The PDK used here is IHP SG13G2 with a modified .lib file: the timing, capacitance and power values were changed, while the .lef, .gds and wire RC files are unchanged. All results below are for the modified .lib, and differ from what the original PDK gives.

**src/rtl/i2s_stereo_transceiver.sv**
```systemverilog
// I2S master: BCLK/LRCLK generation, stereo TX from a one-deep holding register, stereo RX; I2S_LEFT_JUSTIFIED_EN selects left-justified framing.
// Latency: a sample accepted in frame N is transmitted in frame N+1; rx_valid pulses one clk after the right-slot last bit is sampled.
// Backpressure: tx_ready drops while the holding register is full; RX has none, so the consumer must take every rx_valid pulse.
module i2s_stereo_transceiver #(
    parameter int SYS_CLK_FREQ = 50_000_000,
    parameter int SAMPLE_RATE  = 44_100,
    parameter int DATA_WIDTH   = 16,
    parameter int SLOT_WIDTH   = 32
) (
    input  logic                  clk,
    input  logic                  rst,
    input  logic [DATA_WIDTH-1:0] tx_left,
    input  logic [DATA_WIDTH-1:0] tx_right,
    input  logic                  tx_valid,
    output logic                  tx_ready,
    output logic                  tx_underrun,
    output logic [DATA_WIDTH-1:0] rx_left,
    output logic [DATA_WIDTH-1:0] rx_right,
    output logic                  rx_valid,
    output logic                  i2s_bclk,
    output logic                  i2s_lrclk,
    input  logic                  i2s_sdata_in,
    output logic                  i2s_sdata_out
);

    localparam int HALF_DIV_RAW = SYS_CLK_FREQ / (SAMPLE_RATE * 4 * SLOT_WIDTH);
    localparam int HALF_DIV     = (HALF_DIV_RAW < 1) ? 1 : HALF_DIV_RAW;
    localparam int DIV_W        = (HALF_DIV > 1) ? $clog2(HALF_DIV) : 1;
    localparam int CNT_W        = $clog2(2 * SLOT_WIDTH);
    localparam int DW           = DATA_WIDTH;

    localparam logic [DIV_W-1:0] DIV_LAST = DIV_W'(HALF_DIV - 1);
    localparam logic [CNT_W-1:0] CNT_LAST = CNT_W'(2 * SLOT_WIDTH - 1);
    localparam logic [CNT_W-1:0] SLOT     = CNT_W'(SLOT_WIDTH);

`ifdef I2S_LEFT_JUSTIFIED_EN
    localparam logic [CNT_W-1:0] P_LAST = CNT_W'(DATA_WIDTH - 1);
    if (DATA_WIDTH > SLOT_WIDTH) begin : g_width_chk
        $error("DATA_WIDTH must not exceed SLOT_WIDTH");
    end
`else
    localparam logic [CNT_W-1:0] P_LAST = CNT_W'(DATA_WIDTH);
    if (DATA_WIDTH >= SLOT_WIDTH) begin : g_width_chk
        $error("DATA_WIDTH must be smaller than SLOT_WIDTH");
    end
`endif
    if (DATA_WIDTH < 2) begin : g_dw_chk
        $error("DATA_WIDTH must be at least 2");
    end

    logic [DIV_W-1:0] div_q, div_d;
    logic             bclk_q, bclk_d;
    logic             lrclk_q, lrclk_d;
    logic             sdata_q, sdata_d;
    logic [CNT_W-1:0] bit_cnt_q, bit_cnt_d;
    logic             hold_full_q, hold_full_d;
    logic [DW-1:0]    hold_l_q, hold_l_d, hold_r_q, hold_r_d;
    logic [DW-1:0]    tx_l_sh_q, tx_l_sh_d, tx_r_sh_q, tx_r_sh_d;
    logic [DW-1:0]    rx_l_sh_q, rx_l_sh_d, rx_r_sh_q, rx_r_sh_d;
    logic [DW-1:0]    rx_left_q, rx_left_d, rx_right_q, rx_right_d;
    logic             rx_valid_q, rx_valid_d;
    logic             underrun_q, underrun_d;

    logic             toggle, fall_tick, rise_tick, frame_start;
    logic [CNT_W-1:0] cnt_nxt, tx_pos, rx_pos;
    logic             tx_in_data, rx_in_data;
    logic [DW-1:0]    cur_l, cur_r;

    always_comb begin
        div_d       = div_q;
        bclk_d      = bclk_q;
        lrclk_d     = lrclk_q;
        sdata_d     = sdata_q;
        bit_cnt_d   = bit_cnt_q;
        hold_full_d = hold_full_q;
        hold_l_d    = hold_l_q;
        hold_r_d    = hold_r_q;
        tx_l_sh_d   = tx_l_sh_q;
        tx_r_sh_d   = tx_r_sh_q;
        rx_l_sh_d   = rx_l_sh_q;
        rx_r_sh_d   = rx_r_sh_q;
        rx_left_d   = rx_left_q;
        rx_right_d  = rx_right_q;
        rx_valid_d  = 1'b0;
        underrun_d  = 1'b0;
        cur_l       = tx_l_sh_q;
        cur_r       = tx_r_sh_q;

        toggle      = (div_q == DIV_LAST);
        fall_tick   = toggle && bclk_q;
        rise_tick   = toggle && !bclk_q;
        frame_start = fall_tick && (bit_cnt_q == CNT_LAST);
        cnt_nxt     = (bit_cnt_q == CNT_LAST) ? '0 : bit_cnt_q + CNT_W'(1);
        tx_pos      = (cnt_nxt >= SLOT) ? cnt_nxt - SLOT : cnt_nxt;
        rx_pos      = (bit_cnt_q >= SLOT) ? bit_cnt_q - SLOT : bit_cnt_q;
`ifdef I2S_LEFT_JUSTIFIED_EN
        tx_in_data  = (tx_pos <= P_LAST);
        rx_in_data  = (rx_pos <= P_LAST);
`else
        tx_in_data  = (tx_pos != '0) && (tx_pos <= P_LAST);
        rx_in_data  = (rx_pos != '0) && (rx_pos <= P_LAST);
`endif

        if (toggle) begin
            div_d  = '0;
            bclk_d = !bclk_q;
        end else begin
            div_d  = div_q + DIV_W'(1);
        end

        // accept and frame-start load are exclusive: one needs empty, the other full
        if (tx_valid && !hold_full_q) begin
            hold_full_d = 1'b1;
            hold_l_d    = tx_left;
            hold_r_d    = tx_right;
        end

        if (fall_tick) begin
            bit_cnt_d = cnt_nxt;
            if (frame_start) begin
                lrclk_d    = 1'b0;
                underrun_d = !hold_full_q;
                if (hold_full_q) begin
                    cur_l       = hold_l_q;
                    cur_r       = hold_r_q;
                    hold_full_d = 1'b0;
                end else begin
                    cur_l = '0;
                    cur_r = '0;
                end
            end
            if (cnt_nxt == SLOT) begin
                lrclk_d = 1'b1;
            end
            sdata_d   = 1'b0;
            tx_l_sh_d = cur_l;
            tx_r_sh_d = cur_r;
            if (tx_in_data) begin
                if (cnt_nxt < SLOT) begin
                    sdata_d   = cur_l[DW-1];
                    tx_l_sh_d = {cur_l[DW-2:0], 1'b0};
                end else begin
                    sdata_d   = cur_r[DW-1];
                    tx_r_sh_d = {cur_r[DW-2:0], 1'b0};
                end
            end
        end

        if (rise_tick && rx_in_data) begin
            if (bit_cnt_q < SLOT) begin
                rx_l_sh_d = {rx_l_sh_q[DW-2:0], i2s_sdata_in};
            end else begin
                rx_r_sh_d = {rx_r_sh_q[DW-2:0], i2s_sdata_in};
                if (rx_pos == P_LAST) begin
                    rx_left_d  = rx_l_sh_q;
                    rx_right_d = {rx_r_sh_q[DW-2:0], i2s_sdata_in};
                    rx_valid_d = 1'b1;
                end
            end
        end
    end

    always_ff @(posedge clk or posedge rst) begin
        if (rst) begin
            div_q       <= '0;
            bclk_q      <= 1'b0;
            lrclk_q     <= 1'b1;
            sdata_q     <= 1'b0;
            bit_cnt_q   <= CNT_LAST;
            hold_full_q <= 1'b0;
            hold_l_q    <= '0;
            hold_r_q    <= '0;
            tx_l_sh_q   <= '0;
            tx_r_sh_q   <= '0;
            rx_l_sh_q   <= '0;
            rx_r_sh_q   <= '0;
            rx_left_q   <= '0;
            rx_right_q  <= '0;
            rx_valid_q  <= 1'b0;
            underrun_q  <= 1'b0;
        end else begin
            div_q       <= div_d;
            bclk_q      <= bclk_d;
            lrclk_q     <= lrclk_d;
            sdata_q     <= sdata_d;
            bit_cnt_q   <= bit_cnt_d;
            hold_full_q <= hold_full_d;
            hold_l_q    <= hold_l_d;
            hold_r_q    <= hold_r_d;
            tx_l_sh_q   <= tx_l_sh_d;
            tx_r_sh_q   <= tx_r_sh_d;
            rx_l_sh_q   <= rx_l_sh_d;
            rx_r_sh_q   <= rx_r_sh_d;
            rx_left_q   <= rx_left_d;
            rx_right_q  <= rx_right_d;
            rx_valid_q  <= rx_valid_d;
            underrun_q  <= underrun_d;
        end
    end

    assign tx_ready      = !hold_full_q;
    assign tx_underrun   = underrun_q;
    assign rx_left       = rx_left_q;
    assign rx_right      = rx_right_q;
    assign rx_valid      = rx_valid_q;
    assign i2s_bclk      = bclk_q;
    assign i2s_lrclk     = lrclk_q;
    assign i2s_sdata_out = sdata_q;

endmodule
```
**config.mk**
```make
export PLATFORM = ihp-sg13g2
export DESIGN_NAME = i2s_stereo_transceiver
export DESIGN_NICKNAME = d
export VERILOG_FILES = /design/src/rtl/i2s_stereo_transceiver.sv
export SDC_FILE = /design/constraint.sdc
export NUM_CORES = 1
export LEC_CHECK = 0
export BUFFER_PORTS_ARGS = -buffer_cell sg13g2_buf_4
export CORE_MARGIN = 24
export CORE_UTILIZATION = 57
export CTS_CLUSTER_DIAMETER = 30
export DETAILED_ROUTE_END_ITERATION = 8
export GPL_ROUTABILITY_DRIVEN = 0
export LIB_FILES = /design/modified/sg13g2_stdcell_typ_1p20V_25C.lib
export MAX_ROUTING_LAYER = Metal4
export PLACE_DENSITY = 0.81
export SLEW_MARGIN = 25
export SYNTH_ARGS = -nofsm -noshare
export SYNTH_HDL_FRONTEND = slang
export SYNTH_SLANG_ARGS = --single-unit
```
**constraint.sdc**
```tcl
create_clock -name clk -period 4.25 [get_ports clk]
set_input_delay 0.2125 -clock clk [delete_from_list [all_inputs] [get_ports clk]]
set_output_delay 0.2125 -clock clk [all_outputs]
set_load 0.02 [all_outputs]
```
**ihp-sg13g2_excerpts/config.mk**
```make
# From ihp-sg13g2/config.mk (excerpt)
# A value set with ?= is a default, which the design's own settings replace.
export DONT_USE_CELLS += \
sg13g2_lgcp_1 \
sg13g2_sighold \
sg13g2_slgcp_1 \
sg13g2_dfrbp_2
export CORE_MARGIN ?= 17.5
export PLACE_DENSITY ?= 0.65
export MIN_ROUTING_LAYER    ?= Metal2
export MAX_ROUTING_LAYER    ?= Metal5
```
**ihp-sg13g2_excerpts/tech.lef**
```lef
# From ihp-sg13g2/lef/sg13g2_tech.lef (excerpt)
LAYER Metal2
  TYPE ROUTING ;
  DIRECTION VERTICAL ;
  PITCH 0.48 ;
  WIDTH 0.20 ;
END Metal2
LAYER Metal3
  TYPE ROUTING ;
  DIRECTION HORIZONTAL ;
  PITCH 0.42 ;
  WIDTH 0.20 ;
END Metal3
LAYER Metal4
  TYPE ROUTING ;
  DIRECTION VERTICAL ;
  PITCH 0.48 ;
  WIDTH 0.20 ;
END Metal4
LAYER Metal5
  TYPE ROUTING ;
  DIRECTION HORIZONTAL ;
  PITCH 0.42 ;
  WIDTH 0.20 ;
END Metal5
# From ihp-sg13g2/lef/sg13g2_stdcell.lef (excerpt)
SITE CoreSite
  CLASS CORE ;
  SIZE 0.48 BY 3.78 ;
END CoreSite
```
**ihp-sg13g2_excerpts/setRC.tcl**
```tcl
# From ihp-sg13g2/setRC.tcl (excerpt)
# kohm/um and pF/um, for estimates until the routed wires are extracted.
set_layer_rc -layer Metal2 -resistance 2.53519E-03 -capacitance 1.69121E-04
set_layer_rc -layer Metal3 -resistance 1.54329E-03 -capacitance 1.82832E-04
set_layer_rc -layer Metal4 -resistance 6.31424E-04 -capacitance 1.66454E-04
set_layer_rc -layer Metal5 -resistance 6.84051E-04 -capacitance 8.57431E-05
set_wire_rc -signal -resistance 2.07259E-03 -capacitance 1.73072E-04
set_wire_rc -clock -resistance 2.48603E-03 -capacitance 1.44812E-04
```
**ihp-sg13g2_excerpts/modified/cells.lib**
```liberty
/* modified .lib (not the original values) */
/* Excerpt of the modified library that the flow read. It holds, for a selection of cell families,
   the type with the most total area after synthesis (run 1). Some cells of the worst setup path
   after layout (run 1) are included. Delay tables are given for some arcs of that path, cut to the
   rows and columns near its slews and loads. Of an arc's conditions, only those that set its delay
   on the path are kept. Further tables are examples, with their first few index points only.
   Everything else is left out. */
/* /design/modified/sg13g2_stdcell_typ_1p20V_25C.lib (modified) */
library (sg13g2_stdcell_typ_1p20V_25C) {
  delay_model : table_lookup;
  capacitive_load_unit (1,pf);
  leakage_power_unit : "1pW";
  time_unit : "1ns";
  voltage_unit : "1V";
  nom_voltage : 1.2;
  power_lut_template (POWER_7x7ds1) {
    variable_1 : input_transition_time;
    variable_2 : total_output_net_capacitance;
  }
  lu_table_template (TIMING_DELAY_7x7ds1) {
    variable_1 : input_net_transition;
    variable_2 : total_output_net_capacitance;
  }
  power_lut_template (passive_POWER_7x1ds1) {
    variable_1 : input_transition_time;
  }
  cell (sg13g2_a22oi_1) {
    area : 10.8486;
    cell_leakage_power : 184.69;
    pin (Y) {
      direction : "output";
      function : "!((A1*A2)+(B1*B2))";
      timing () {
        related_pin : "B1";
        timing_sense : negative_unate;
        timing_type : combinational;
        when : "(A1 * !A2)";
        cell_rise (TIMING_DELAY_7x7ds1) {
          index_1 ("0.0186, 0.0966, 0.174, 0.3294");
          index_2 ("0.001, 0.0234");
          values ( \
            "0.0433293, 0.143857", \
            "0.0665711, 0.171173", \
            "0.0824243, 0.197322", \
            "0.104424, 0.244046" \
          );
        }
      }
    }
    pin (A1) {
      direction : "input";
      capacitance : 0.00356915;
    }
    pin (A2) {
      direction : "input";
      capacitance : 0.00356004;
    }
    pin (B1) {
      direction : "input";
      capacitance : 0.00349355;
    }
    pin (B2) {
      direction : "input";
      capacitance : 0.0034677;
    }
  }
  cell (sg13g2_and4_1) {
    area : 14.5152;
    cell_leakage_power : 209.634;
    pin (X) {
      direction : "output";
      function : "(A*B*C*D)";
      timing () {
        related_pin : "C";
        timing_sense : positive_unate;
        timing_type : combinational;
        cell_rise (TIMING_DELAY_7x7ds1) {
          index_1 ("0.0186, 0.0966, 0.174");
          index_2 ("0.001, 0.0234, 0.039");
          values ( \
            "0.119396, 0.192625, 0.232331", \
            "0.144307, 0.21779, 0.257777", \
            "0.163294, 0.237787, 0.277882" \
          );
        }
      }
    }
    pin (A) {
      direction : "input";
      capacitance : 0.00260675;
    }
    pin (B) {
      direction : "input";
      capacitance : 0.00274537;
    }
    pin (C) {
      direction : "input";
      capacitance : 0.00274031;
    }
    pin (D) {
      direction : "input";
      capacitance : 0.00274907;
    }
  }
  cell (sg13g2_buf_1) {
    area : 7.2576;
    pin (X) {
      direction : "output";
      function : "A";
      timing () {
        related_pin : "A";
        timing_sense : positive_unate;
        timing_type : combinational;
        cell_fall (TIMING_DELAY_7x7ds1) {
          index_1 ("0.174, 0.3294, 0.6408");
          index_2 ("0.039, 0.0648, 0.108");
          values ( \
            "0.220359, 0.284288, 0.390793", \
            "0.254803, 0.318802, 0.425343", \
            "0.30222, 0.366067, 0.472236" \
          );
        }
      }
    }
    pin (A) {
      direction : "input";
      capacitance : 0.00269343;
    }
  }
  cell (sg13g2_buf_8) {
    area : 23.5872;
    cell_leakage_power : 962.839;
    pin (X) {
      direction : "output";
      function : "A";
    }
    pin (A) {
      direction : "input";
      capacitance : 0.0101933;
    }
  }
  cell (sg13g2_dfrbpq_1) {
    area : 48.9888;
    cell_leakage_power : 439.044;
    pin (Q) {
      direction : "output";
      function : "IQ";
      timing () {
        related_pin : "CLK";
        timing_sense : non_unate;
        timing_type : rising_edge;
        cell_rise (TIMING_DELAY_7x7ds1) {
          index_1 ("0.0186, 0.0966, 0.174");
          index_2 ("0.0234, 0.039");
          values ( \
            "0.146227, 0.174816", \
            "0.171403, 0.200068", \
            "0.188265, 0.216923" \
          );
        }
      }
    }
    pin (CLK) {
      direction : "input";
      capacitance : 0.00376676;
      internal_power () {
        rise_power (passive_POWER_7x1ds1) {
          index_1 ("0.0186, 0.0966, 0.174");
          values ( \
            "0.0100526, 0.00970106, 0.00972508" \
          );
        }
      }
    }
    pin (D) {
      direction : "input";
      capacitance : 0.00193068;
    }
    pin (RESET_B) {
      direction : "input";
      capacitance : 0.00691786;
    }
    ff (IQ,IQN) {
      clear : "RESET_B'";
      clocked_on : "CLK";
      next_state : "D";
    }
  }
  cell (sg13g2_inv_1) {
    area : 5.4432;
    cell_leakage_power : 59.853;
    pin (Y) {
      direction : "output";
      function : "!(A)";
      timing () {
        related_pin : "A";
        timing_sense : negative_unate;
        timing_type : combinational;
        cell_rise (TIMING_DELAY_7x7ds1) {
          index_1 ("0.0186, 0.0966, 0.174");
          index_2 ("0.001, 0.0234");
          values ( \
            "0.0232381, 0.0959335", \
            "0.0450117, 0.143938", \
            "0.055889, 0.181964" \
          );
        }
      }
    }
    pin (A) {
      direction : "input";
      capacitance : 0.00352696;
    }
  }
  cell (sg13g2_mux2_1) {
    area : 18.144;
    cell_leakage_power : 337.484;
    pin (X) {
      direction : "output";
      function : "(!S*A0)+(S*A1)";
      timing () {
        related_pin : "A0";
        timing_sense : positive_unate;
        timing_type : combinational;
        cell_rise (TIMING_DELAY_7x7ds1) {
          index_1 ("0.0186, 0.0966");
          index_2 ("0.001, 0.0234, 0.039");
          values ( \
            "0.0536561, 0.101618, 0.131766", \
            "0.0777754, 0.125964, 0.156177" \
          );
        }
      }
      internal_power () {
        related_pin : "S";
        rise_power (POWER_7x7ds1) {
          index_1 ("0.0186, 0.0966, 0.174");
          index_2 ("0.001, 0.0234");
          values ( \
            "0.00644451, 0.00671473", \
            "0.00637966, 0.00663618", \
            "0.0063575, 0.00656376" \
          );
        }
      }
    }
    pin (A0) {
      direction : "input";
      capacitance : 0.00330885;
    }
    pin (A1) {
      direction : "input";
      capacitance : 0.00343269;
    }
    pin (S) {
      direction : "input";
      capacitance : 0.00600987;
    }
  }
  cell (sg13g2_nand3_1) {
    area : 9.072;
    cell_leakage_power : 138.624;
    pin (Y) {
      direction : "output";
      function : "!(A*B*C)";
      timing () {
        related_pin : "B";
        timing_sense : negative_unate;
        timing_type : combinational;
        cell_fall (TIMING_DELAY_7x7ds1) {
          index_1 ("0.174, 0.3294");
          index_2 ("0.0234, 0.039, 0.0648");
          values ( \
            "0.254611, 0.349713, 0.504202", \
            "0.308527, 0.411013, 0.569884" \
          );
        }
      }
      internal_power () {
        related_pin : "C";
        rise_power (POWER_7x7ds1) {
          index_1 ("0.0186, 0.0966, 0.174");
          index_2 ("0.001, 0.0234");
          values ( \
            "0.00162986, 0.00163812", \
            "0.00148273, 0.00156418", \
            "0.00152423, 0.00152509" \
          );
        }
      }
    }
    pin (A) {
      direction : "input";
      capacitance : 0.00388769;
    }
    pin (B) {
      direction : "input";
      capacitance : 0.00406281;
    }
    pin (C) {
      direction : "input";
      capacitance : 0.00402188;
    }
  }
  cell (sg13g2_nor2b_1) {
    area : 9.072;
    cell_leakage_power : 121.14;
    pin (Y) {
      direction : "output";
      function : "!(A+!B_N)";
      timing () {
        related_pin : "A";
        timing_sense : negative_unate;
        timing_type : combinational;
        cell_rise (TIMING_DELAY_7x7ds1) {
          index_1 ("0.0186, 0.0966, 0.174");
          index_2 ("0.001, 0.0234, 0.039");
          values ( \
            "0.0296705, 0.141194, 0.216935", \
            "0.0489334, 0.170822, 0.24666", \
            "0.0593177, 0.198914, 0.275948" \
          );
        }
      }
    }
    pin (A) {
      direction : "input";
      capacitance : 0.0040344;
    }
    pin (B_N) {
      direction : "input";
      capacitance : 0.00312698;
    }
  }
  cell (sg13g2_o21ai_1) {
    area : 9.072;
    cell_leakage_power : 201.358;
    pin (Y) {
      direction : "output";
      function : "!((A1+A2)*B1)";
      timing () {
        related_pin : "A1";
        timing_sense : negative_unate;
        timing_type : combinational;
        cell_rise (TIMING_DELAY_7x7ds1) {
          index_1 ("0.0186, 0.0966");
          index_2 ("0.001, 0.0234");
          values ( \
            "0.0487943, 0.163248", \
            "0.0696043, 0.186903" \
          );
        }
      }
    }
    pin (A1) {
      direction : "input";
      capacitance : 0.0034727;
    }
    pin (A2) {
      direction : "input";
      capacitance : 0.00344082;
    }
    pin (B1) {
      direction : "input";
      capacitance : 0.00330592;
    }
  }
  cell (sg13g2_xnor2_1) {
    area : 14.5152;
    cell_leakage_power : 214.244;
    pin (Y) {
      direction : "output";
      function : "!(A^B)";
      timing () {
        related_pin : "A";
        timing_sense : non_unate;
        timing_type : combinational;
        cell_rise (TIMING_DELAY_7x7ds1) {
          index_1 ("0.0186, 0.0966, 0.174");
          index_2 ("0.001, 0.0234");
          values ( \
            "0.0391652, 0.134219", \
            "0.0589952, 0.15738", \
            "0.071314, 0.177384" \
          );
        }
      }
    }
    pin (A) {
      direction : "input";
      capacitance : 0.00697102;
    }
    pin (B) {
      direction : "input";
      capacitance : 0.0063095;
    }
  }
}
```
The following results are with the modified .lib, not the original.
### Word level (Yosys, flattened, before mapping)

Cells that the tools add are included.

| word-level totals | value |
|---|---|
| word-level logic and storage cells | 72 |
| output and inout bits | 38 |
| input bits | 36 |
| flip-flop bits (word level) | 142 |

| cells by class | value |
|---|---|
| mux-type cells | 25 |
| bitwise gates (word level) | 1 |
| add/subtract/negate cells | 4 |
| reduce and logical (&&, ||, !) cells | 16 |
| eq/ne operators | 4 |
| order comparisons | 6 |

Operators by type and width:

| operator | number |
|---|---|
| two-way mux 16 bit | 8 |
| two-way mux 6 bit | 3 |
| two-way mux 1 bit | 13 |
| == test 6 bit (second input constant) | 2 |
| greater-or-equal comparator 6 bit (second input constant) | 2 |
| less-or-equal comparator 6 x 5 -> 1 bit (second input constant) | 2 |
| less-than comparator 6 bit (second input constant) | 2 |
| nonzero test 6 bit | 2 |
| subtractor 6 bit (second input constant) | 2 |
| logical AND 1 bit | 7 |
| adder 6 x 1 -> 6 bit (second input constant) | 1 |
| == test 6 x 5 -> 1 bit (second input constant) | 1 |
| AND reduction 2 bit | 3 |
| adder 3 x 1 -> 3 bit (second input constant) | 1 |
| == test 3 bit (second input constant) | 1 |
| two-way mux 3 bit | 1 |
| AND reduction 3 bit | 1 |
| logical NOT 1 bit | 2 |
| nonzero test 2 bit | 1 |
| NOT 1 bit | 1 |

### Depth between registers and ports, before layout

Gate-level depths: netlist (run 1).

| depth | value |
|---|---|
| depth in word-level cells | 7 |
| depth in mapped cells | 7 |

### Worst setup path after synthesis (run 1)

OpenSTA, ideal clock, no wires.

| timing | value |
|---|---|
| kind | register to register |
| start | register bclk_q (netlist: i2s_bclk) |
| end | register tx_l_sh_q[2] |
| slack | 3.289 ns |
| arrival time | 0.881 ns |
| cell stages (with the launch flop) | 8 |
| period minus slack after synthesis | 0.961 ns |
| required time | 4.170 ns |
| cell sequence | dfrbpq_1 and4_1 buf_8 and4_1 buf_4 buf_8 a22oi_1 nand3_1 |

| between the ends | value |
|---|---|
| longest elaborated chain between the ends | 5 |

Ends and longest elaborated chain:

| element | line | RTL |
|---|---|---|
| from (decl) | 52 | `logic bclk_q, bclk_d;` |
| from (signal assigned) | 183 | `bclk_q <= bclk_d;` |
| logical AND 1 bit * | 90 | `fall_tick = toggle && bclk_q;` |
| logical AND 1 bit | 92 | `frame_start = fall_tick && (bit_cnt_q == CNT_LAST);` |
| two-way mux 16 bit | 120 | `if (frame_start) begin` |
| two-way mux 16 bit | 139 | `if (cnt_nxt < SLOT) begin` |
| two-way mux 16 bit | 138 | `if (tx_in_data) begin` |
| to (signal assigned) | 190 | `tx_l_sh_q <= tx_l_sh_d;` |
| to (decl) | 58 | `logic [DW-1:0] tx_l_sh_q, tx_l_sh_d, tx_r_sh_q, tx_r_sh_d;` |

Mark *: on every way between the ends. The rest lies on a longest branch, timed or not.
A chain may end at the register's enable or synchronous reset.

### Worst setup path in the final report (run 1)

| timing | value |
|---|---|
| start | register div_q[0] |
| end | register tx_l_sh_q[8] |

| between the ends | value |
|---|---|
| longest elaborated chain between the ends | 6 |

Ends and longest elaborated chain:

| element | line | RTL |
|---|---|---|
| from (decl) | 51 | `logic [DIV_W-1:0] div_q, div_d;` |
| from (signal assigned) | 182 | `div_q <= div_d;` |
| == test 3 bit * | 89 | `toggle = (div_q == DIV_LAST);` |
| logical AND 1 bit * | 90 |  |
| logical AND 1 bit | 92 |  |
| two-way mux 16 bit | 120 |  |
| two-way mux 16 bit | 139 |  |
| two-way mux 16 bit | 138 |  |

Marked as above.

### The excerpt's cells in the synthesized netlist (run 1)

Cells by type:

| cell | number | total area (µm²) |
|---|---|---|
| dfrbpq_1 | 142 | 6956.4 |
| mux2_1 | 96 | 1741.8 |
| nand3_1 | 50 | 453.6 |
| a22oi_1 | 30 | 325.5 |
| buf_8 | 9 | 212.3 |
| o21ai_1 | 19 | 172.4 |
| nor2b_1 | 18 | 163.3 |
| xnor2_1 | 6 | 87.1 |
| buf_1 | 7 | 50.8 |
| and4_1 | 2 | 29.0 |
| inv_1 | 5 | 27.2 |
| types not in the excerpt (15) | 62 | 609.6 |
| all cells | 446 | 10829.0 |

### Slew, load and delay along the final worst setup path (run 1)

Loads are pin plus wire capacitance. Wire resistance can move a delay away from a plain table lookup.

| launch | value |
|---|---|
| kind | register to register |
| launch clock arrival | 0.5076 ns |

Arc by arc:

| cell | arc | edges | wire delay to the input (ns) | input transition (ns) | fanout | load capacitance (pF) | arc delay (ns) | output arrival (ns) |
|---|---|---|---|---|---|---|---|---|
| dfrbpq_1 | CLK->Q | rise->rise | 0.0000 | 0.0499 | 6 | 0.0328 | 0.1733 | 0.6809 |
| and4_1 | C->X | rise->rise | 0.0004 | 0.0915 | 2 | 0.0113 | 0.1764 | 0.8577 |
| buf_1 | A->X | rise->rise | 0.0002 | 0.0607 | 8 | 0.0476 | 0.2231 | 1.0809 |
| nand3_1 | B->Y | rise->fall | 0.0004 | 0.2205 | 8 | 0.0418 | 0.3845 | 1.4658 |
| buf_1 | A->X | fall->fall | 0.0007 | 0.3663 | 8 | 0.0400 | 0.2624 | 1.7290 |
| a22oi_1 | B1->Y | fall->rise | 0.0007 | 0.1455 | 1 | 0.0049 | 0.0958 | 1.8255 |
| nand3_1 | C->Y | rise->fall | 0.0000 | 0.0739 | 1 | 0.0041 | 0.0949 | 1.9204 |

| at the end point | value |
|---|---|
| arrival time | 1.9205 ns |
| required time | 4.6738 ns |
| slack | 2.7533 ns |

The following results are with the modified .lib, not the original.
==> results.ini, run 1 <==
[drt]
drtAntennaViolNets = 0
metal4_length_um = 401
drt-vias-per-instance = 6.139
wl_metal2_mm = 9.461
dr_total_vias = 3929
dr.pass1.iters = 4
route.detailed.drc = 0
routed_wl_mm = 17.39
wl_per_cell_um = 27.17
drt_iter0_markers = 204
route.metal3.wl_mm = 7.524

[worst_setup_path]
cp-start-kind = flop
critPathCaptureType = flop
slowest_stage = nand3_1
path_cells = and4_1, buf_1, nand3_1, buf_1, a22oi_1, nand3_1
required_ns = 4.67
r2r_cells = 6
cpPeakStageDelay_ns = 0.38
worstPathArrival_ns = 1.92
worst-path-max-fanout = 8
critPathKind = flop to flop

[synthesis]
synth.distinct_cells = 26
seq_area_frac_synth_pct = 64.24
synth.cell_area_um2 = 10830
synth_common_cells = dfrbpq_1 (142), mux2_1 (96), nand3_1 (50), a22oi_1 (30), nand2_1 (21)
synth_area_leaders = dfrbpq_1 (64%), mux2_1 (16%), nand3_1 (4.2%)
synth_top_area_cell = dfrbpq_1
avgSynthCellArea_um2 = 24.28
synthMostInstantiatedCell = dfrbpq_1
ys.flop_type = dfrbpq_1
synth_top_area_share_pct = 64.24
yosysWarnings = 1
syn_nets = 482
ys_ff_latch = 142
syn_inst = 446

[cts]
clk_pin_slew_ns = 0.05
cts_root_buf = buf_4
cts_made_buffers = 49
postCtsResizedCells = 0
cts_setup_buffers = 0
htreeDepth = 5
worstSkewPairLatency_ns = 0.51
cts_buffer_depth = 3
cts_tree = built
clock-sinks = 142
hold_buffers = 37

[status]
outcome = complete, but fails checks
violations = max-fanout violations

[global_route]
grt_pass1_vias = 4267
track_usage_pct = 9.606
grt_pass1_wl_mm = 27.81
grt_max_degree = 17
grt-ovfl-total = 0
antenna_found_initial = 0

[die]
core_area_um2 = 18230
initial_utilization_pct = 59.42
rows = 35
die_h_um = 185.8
io-pin-count = 74
taps = 0
die_w_um = 185.8
die_area_um2 = 34540

[timing]
hold_violations = 0
rsz0062_at_grt = false
clock_skew_ns = 0.008325
drv_fanout = 1
slew_viol_final = 0
min_period_over_period_pct = 35.22
relSlewSlack_pct = 80.28
tightestPinTransition_ns = 0.4944
fin_tns_setup_ns = 0
fmax_mhz = 668.1
setup_viol = 0
min_period_ns = 1.497

[run]
drv_cap = 0

[power_and_ir_drop]
p_leak_nw = 570.2
p_int_mw = 2.494
p_total_mw = 3.125
p_per_area_nw_per_um2 = 233.9
ir_drop_mv = 4.401
switchingPower_mw = 0.6299
p_comb_share_pct = 6.7
seqPwrFrac_pct = 64.6
swShare_pct = 20.16
clockPowerShare_pct = 28.8

[cells_and_area]
synthToLayoutAreaGrowth_pct = 23.34
n_antenna_cell = 0
stdcell_count = 640
nets = 664
drive_above_1_share_pct = 19.84
fill_cells = 706

[placed_design]
placement.io_buffers = 73
dpl.hpwl_mm = 12.30
dp.cells = 540

[hold_path]
hold_path.class = input pin to asynchronous set/reset pin

## path summary, 6_finish.rpt
check | startpoint | to | slack (ns)
max reg2reg | div_q[0] | tx_l_sh_q[8] | 2.75
min reg2reg | tx_r_sh_q[4] | tx_r_sh_q[4] | 0.21
max in group asynchronous | rst | rx_left[11] | 2.98
min | rst | hold_r_q[1] | 0.02
min in group clk | tx_r_sh_q[4] | tx_r_sh_q[4] | 0.21
max | div_q[0] | tx_l_sh_q[8] | 2.75
## stage by stage
step / instance area (µm²) / utilization [%] / hold WS (ns) / worst slack, ns
after floorplan: 10830 / - / 0.1873 / 0.4124
after global placement: 11820 / 64.86 / 0.1983 / 2.508
after detailed placement: 11820 / 64.86 / 0.2046 / 2.439
after CTS: 13360 / 73.29 / 0.003797 / 2.736
after global routing: 13360 / 73.29 / 0.003269 / 2.620
final: 13360 / 73.29 / 0.01725 / 2.753
## layer usage
metal,global-route usage (%),vias up,part of all wire (%)
Metal5,-,-,0
Metal4,0,0,2.3
Metal3,10.92,72,43
Metal2,17.52,1768,54
Metal1,-,2089,-
## kinds of logic (layout without fill, tap and decap cells)
group / after synthesis / in the layout / synth area share (%)
AOI/OAI and AO/OA: 51 / 51 / 4.798
xor gates and xnor gates: 10 / 10 / 1.340
muxes: 96 / 96 / 16.08
buffers and inverters: 39 / 233 / 4.574
DFF: 142 / 142 / 64.24
and+or+nand+nor: 108 / 108 / 8.964
## final cells by class
type	count	area, µm²	area share, %
flip-flops and latches	142	6956	52.08
multi-input cells	265	3378	25.29
repair buffers	164	2056	15.39
clock buffers	49	856.4	6.411
inverters	6	34.47	0.2581
clock inverters	14	76.20	0.5705
## critical path, delay by kind of cell (launching register included)
| family | cells | cell delay, ns |
|---|---|---|
| AND/OR/NAND/NOR | 3 | 0.65 |
| buffers and inverters | 2 | 0.48 |
| flip-flops | 1 | 0.17 |
| AO/OA/AOI/OAI | 1 | 0.10 |
## sequential cells by signal, summed over array words and instances, names as in the netlist
signal / count
tx_l_sh_q: 16
rx_valid: 1
rx_right: 16
tx_underrun: 1
bit_cnt_q: 6
i2s_bclk: 1
i2s_sdata_out: 1
rx_l_sh_q: 16
i2s_lrclk: 1
hold_r_q: 16
hold_l_q: 16
tx_r_sh_q: 16
rx_left: 16
div_q: 3
rx_r_sh_q: 15
hold_full_q: 1
## cells in the final DEF (no fill, tap or decap), drive strengths merged
cell	n
a22oi	30
nand2	23
and2	2
nor2b	18
nand4	2
xor2	4
nor2	7
inv	20
dfrbpq	142
nor3	1
buf	176
a21oi	1
and3	2
o21ai	19
mux2	96
and4	2
nor4	1
dlygate4sd3	37
xnor2	6
nand3	50
a21o	1
## power by group through the flow
stage | combinational [mW] | sequential [mW] | clock, mW
finish | 0.208 | 2.02 | 0.898
global route | 0.233 | 2.04 | 0.971
CTS | 0.206 | 2.02 | 0.909
detailed placement | 0.174 | 2.04 | 0
global placement | 0.164 | 2.04 | 0
floorplan | 0.129 | 2.02 | 0
Power figures use the tool's default switching activity.
==> run 2: changes to the inputs <==
--- a/config.mk
+++ b/config.mk
@@ -7,13 +7,13 @@
 export LEC_CHECK = 0
 export BUFFER_PORTS_ARGS = -buffer_cell sg13g2_buf_4
 export CORE_MARGIN = 24
-export CORE_UTILIZATION = 57
+export CORE_UTILIZATION = 52
 export CTS_CLUSTER_DIAMETER = 30
 export DETAILED_ROUTE_END_ITERATION = 8
 export GPL_ROUTABILITY_DRIVEN = 0
 export LIB_FILES = /design/modified/sg13g2_stdcell_typ_1p20V_25C.lib
 export MAX_ROUTING_LAYER = Metal4
-export PLACE_DENSITY = 0.81
+export PLACE_DENSITY = 0.78
 export SLEW_MARGIN = 25
 export SYNTH_ARGS = -nofsm -noshare
 export SYNTH_HDL_FRONTEND = slang
==> constraint.sdc (replaced) <==
create_clock -name clk -period 1.3 [get_ports clk]
set_input_delay 0.065 -clock clk [delete_from_list [all_inputs] [get_ports clk]]
set_output_delay 0.065 -clock clk [all_outputs]
set_load 0.02 [all_outputs]
The following results are with the modified .lib, not the original.
==> run 2 against run 1 <==
The run still ends with max-fanout violations unresolved; setup slack worse by 2.6 ns; clock skew hardly changed; design area is 6.6% higher; core utilization is 2.6 points lower; cell count is 2.2% higher; critical path type unchanged; largest cell class unchanged; highest routed layer unchanged.
==> results.ini, run 2 (synthesis results as in run 1) <==
[worst_setup_path]
r2r_cells = 5  ; -1
cp-start-kind = flop
required_ns = 1.65  ; -3.02 ns
worstPathArrival_ns = 1.54  ; -0.38 ns
endpoint = tx_l_sh_q[9]
rrSetupSlack_ns = 0.11  ; -2.64 ns
r2r_start = bit_cnt_q[0]
worst-path-max-fanout = 8  ; unchanged
crit_start = bit_cnt_q[0]
critPathCaptureType = flop
critPathKind = flop to flop
r2r_end = tx_l_sh_q[9]

[power_and_ir_drop]
ir_drop_mv = 21.21  ; +380%
p_total_mw = 12.12  ; +290%
p_per_area_nw_per_um2 = 850.7  ; +260%
p_leak_nw = 698.0  ; +22%
swShare_pct = 20.46  ; +0.30 points
clockPowerShare_pct = 39.7  ; +11 points
switchingPower_mw = 2.479  ; +290%
p_comb_share_pct = 5.6  ; -1.1 points
p_int_mw = 9.637  ; +290%
seqPwrFrac_pct = 54.7  ; -9.9 points

[cells_and_area]
drive_above_1_share_pct = 22.78  ; +2.9 points
synthToLayoutAreaGrowth_pct = 31.51
nets = 678  ; +2.1%
utilization_pct = 70.72  ; -2.6 points
layout_commonest_cell = dfrbpq_1
fill_cells = 810  ; +15%
n_antenna_cell = 0  ; unchanged
layout_common_cells = dfrbpq_1 (142), mux2_1 (96), buf_4 (74), nand3_1 (50), buf_1 (47)

[drt]
route.detailed.drc = 0  ; unchanged
routed_wl_mm = 18.16  ; +4.5%
wl_metal2_mm = 9.981  ; +5.5%
drt-vias-per-instance = 6.061  ; -1.3%
dr.pass1.iters = 4  ; unchanged
drtAntennaViolNets = 0  ; unchanged
wl_per_cell_um = 27.77  ; +2.2%
route.metal3.wl_mm = 7.888  ; +4.8%
metal4_length_um = 294  ; -27%
dr_total_vias = 3964  ; +0.89%
drt_iter0_markers = 166  ; -19%

[global_route]
antenna_found_initial = 0  ; unchanged
grt-ovfl-total = 0  ; unchanged
grt_max_degree = 17  ; unchanged
grt_pass1_vias = 4282  ; +0.35%
track_usage_pct = 9.308  ; -0.30 points
grt_pass1_wl_mm = 28.81  ; +3.6%

[die]
initial_utilization_pct = 53.77  ; -5.6 points
core_area_um2 = 20140  ; +11%
taps = 0  ; unchanged
io-pin-count = 74  ; unchanged
die_w_um = 192.3  ; +3.5%
die_h_um = 192.3  ; +3.5%
die_area_um2 = 36990  ; +7.1%
rows = 37  ; +5.7%

[placed_design]
placement.io_buffers = 73  ; unchanged
dpl.hpwl_mm = 12.54  ; +1.9%

[timing]
min_period_over_period_pct = 91.28  ; +56 points
fmax_mhz = 842.7  ; +26%
timing.hold.ws_ns = 0.2068  ; +0.1895 ns
relSlewSlack_pct = 87.30  ; +7.0 points
rsz0062_at_grt = false
clock_skew_ns = 0.008348  ; +0.00002321 ns
setup_viol = 0  ; unchanged
hold_violations = 0  ; unchanged
fin_tns_setup_ns = 0  ; unchanged
slew_viol_final = 0  ; unchanged
min_period_ns = 1.187  ; -0.3100 ns
tightestPinTransition_ns = 0.3185  ; -0.1759 ns
drv_fanout = 1  ; unchanged

[cts]
clock-sinks = 142  ; unchanged
cts_setup_buffers = 0  ; unchanged
htreeDepth = 5  ; unchanged
postCtsResizedCells = 0  ; unchanged
cts_made_buffers = 49  ; unchanged
cts_tree = built
worstSkewPairLatency_ns = 0.44  ; -0.07 ns
cts_buffer_depth = 3  ; unchanged
clk_pin_slew_ns = 0.03  ; -0.02 ns
hold_buffers = 37  ; unchanged
cts_root_buf = buf_8

[hold_path]
hold_path.class = input pin to flop
hold_start = tx_right[7]

[run]
drv_cap = 0  ; unchanged

[status]
outcome = complete, but fails checks
violations = max-fanout violations

[run 2: cell types whose count changed in the layout (fill, tap and decap cells not counted), sizes merged]
cell / change
buf: +14
[run 2: routing by layer]
layer	share of wire, %	vias to the layer above	GRT usage, %
Metal2	55	1799	17.12
Metal3	43	58	10.44
Metal1	-	2107	-
Metal4	1.6	0	0.03648
Metal5	0	-	-
[run 2: through the flow]
stage	cell area, µm²	setup WS [ns]	instances
2_1_floorplan	10840	0.1981	446
3_3_place_gp	12060	0.1873	554
3_5_place_dp	12060	0.1335	554
4_1_cts	14240	0.1095	654
5_1_grt	14240	0.007919	654
6_report	14240	0.1134	654
[run 2: worst min path at each step]
stage | endpoint | slack, ns | cells past startpoint
2_1_floorplan | rx_right[0] | 0.15 | 1
3_3_place_gp | div_q[2] | 0.20 | 1
3_5_place_dp | bit_cnt_q[3] | 0.20 | 1
4_1_cts | hold_r_q[7] | 0.18 | 3
5_1_grt | hold_r_q[4] | 0.17 | 3
6_report | hold_r_q[7] | 0.21 | 3
[run 2: worst max-delay path: stages, from the launching register on]
cell and delay, ns:
dfrbpq_1 0.16, nor4_2 0.26, and4_1 0.27, buf_1 0.24, a22oi_1 0.11, nand3_1 0.06
[run 2: area by class of cell]
| class | count | area, µm² | area share, % |
|---|---|---|---|
| flip-flops and latches | 142 | 6956 | 48.84 |
| inverters | 6 | 39.92 | 0.2803 |
| multi-input cells | 265 | 3378 | 23.72 |
| repair buffers | 178 | 2288 | 16.06 |
| clock buffers | 49 | 1504 | 10.56 |
| clock inverters | 14 | 76.20 | 0.5350 |
[run 2: power by group through the flow]
stage / clock [mW] / sequential, mW / combinational, mW
finish: 4.81 / 6.63 / 0.674
floorplan: 0 / 6.56 / 0.422
global placement: 0 / 6.67 / 0.557
detailed placement: 0 / 6.69 / 0.582
CTS: 4.85 / 6.64 / 0.670
global route: 5.09 / 6.70 / 0.748
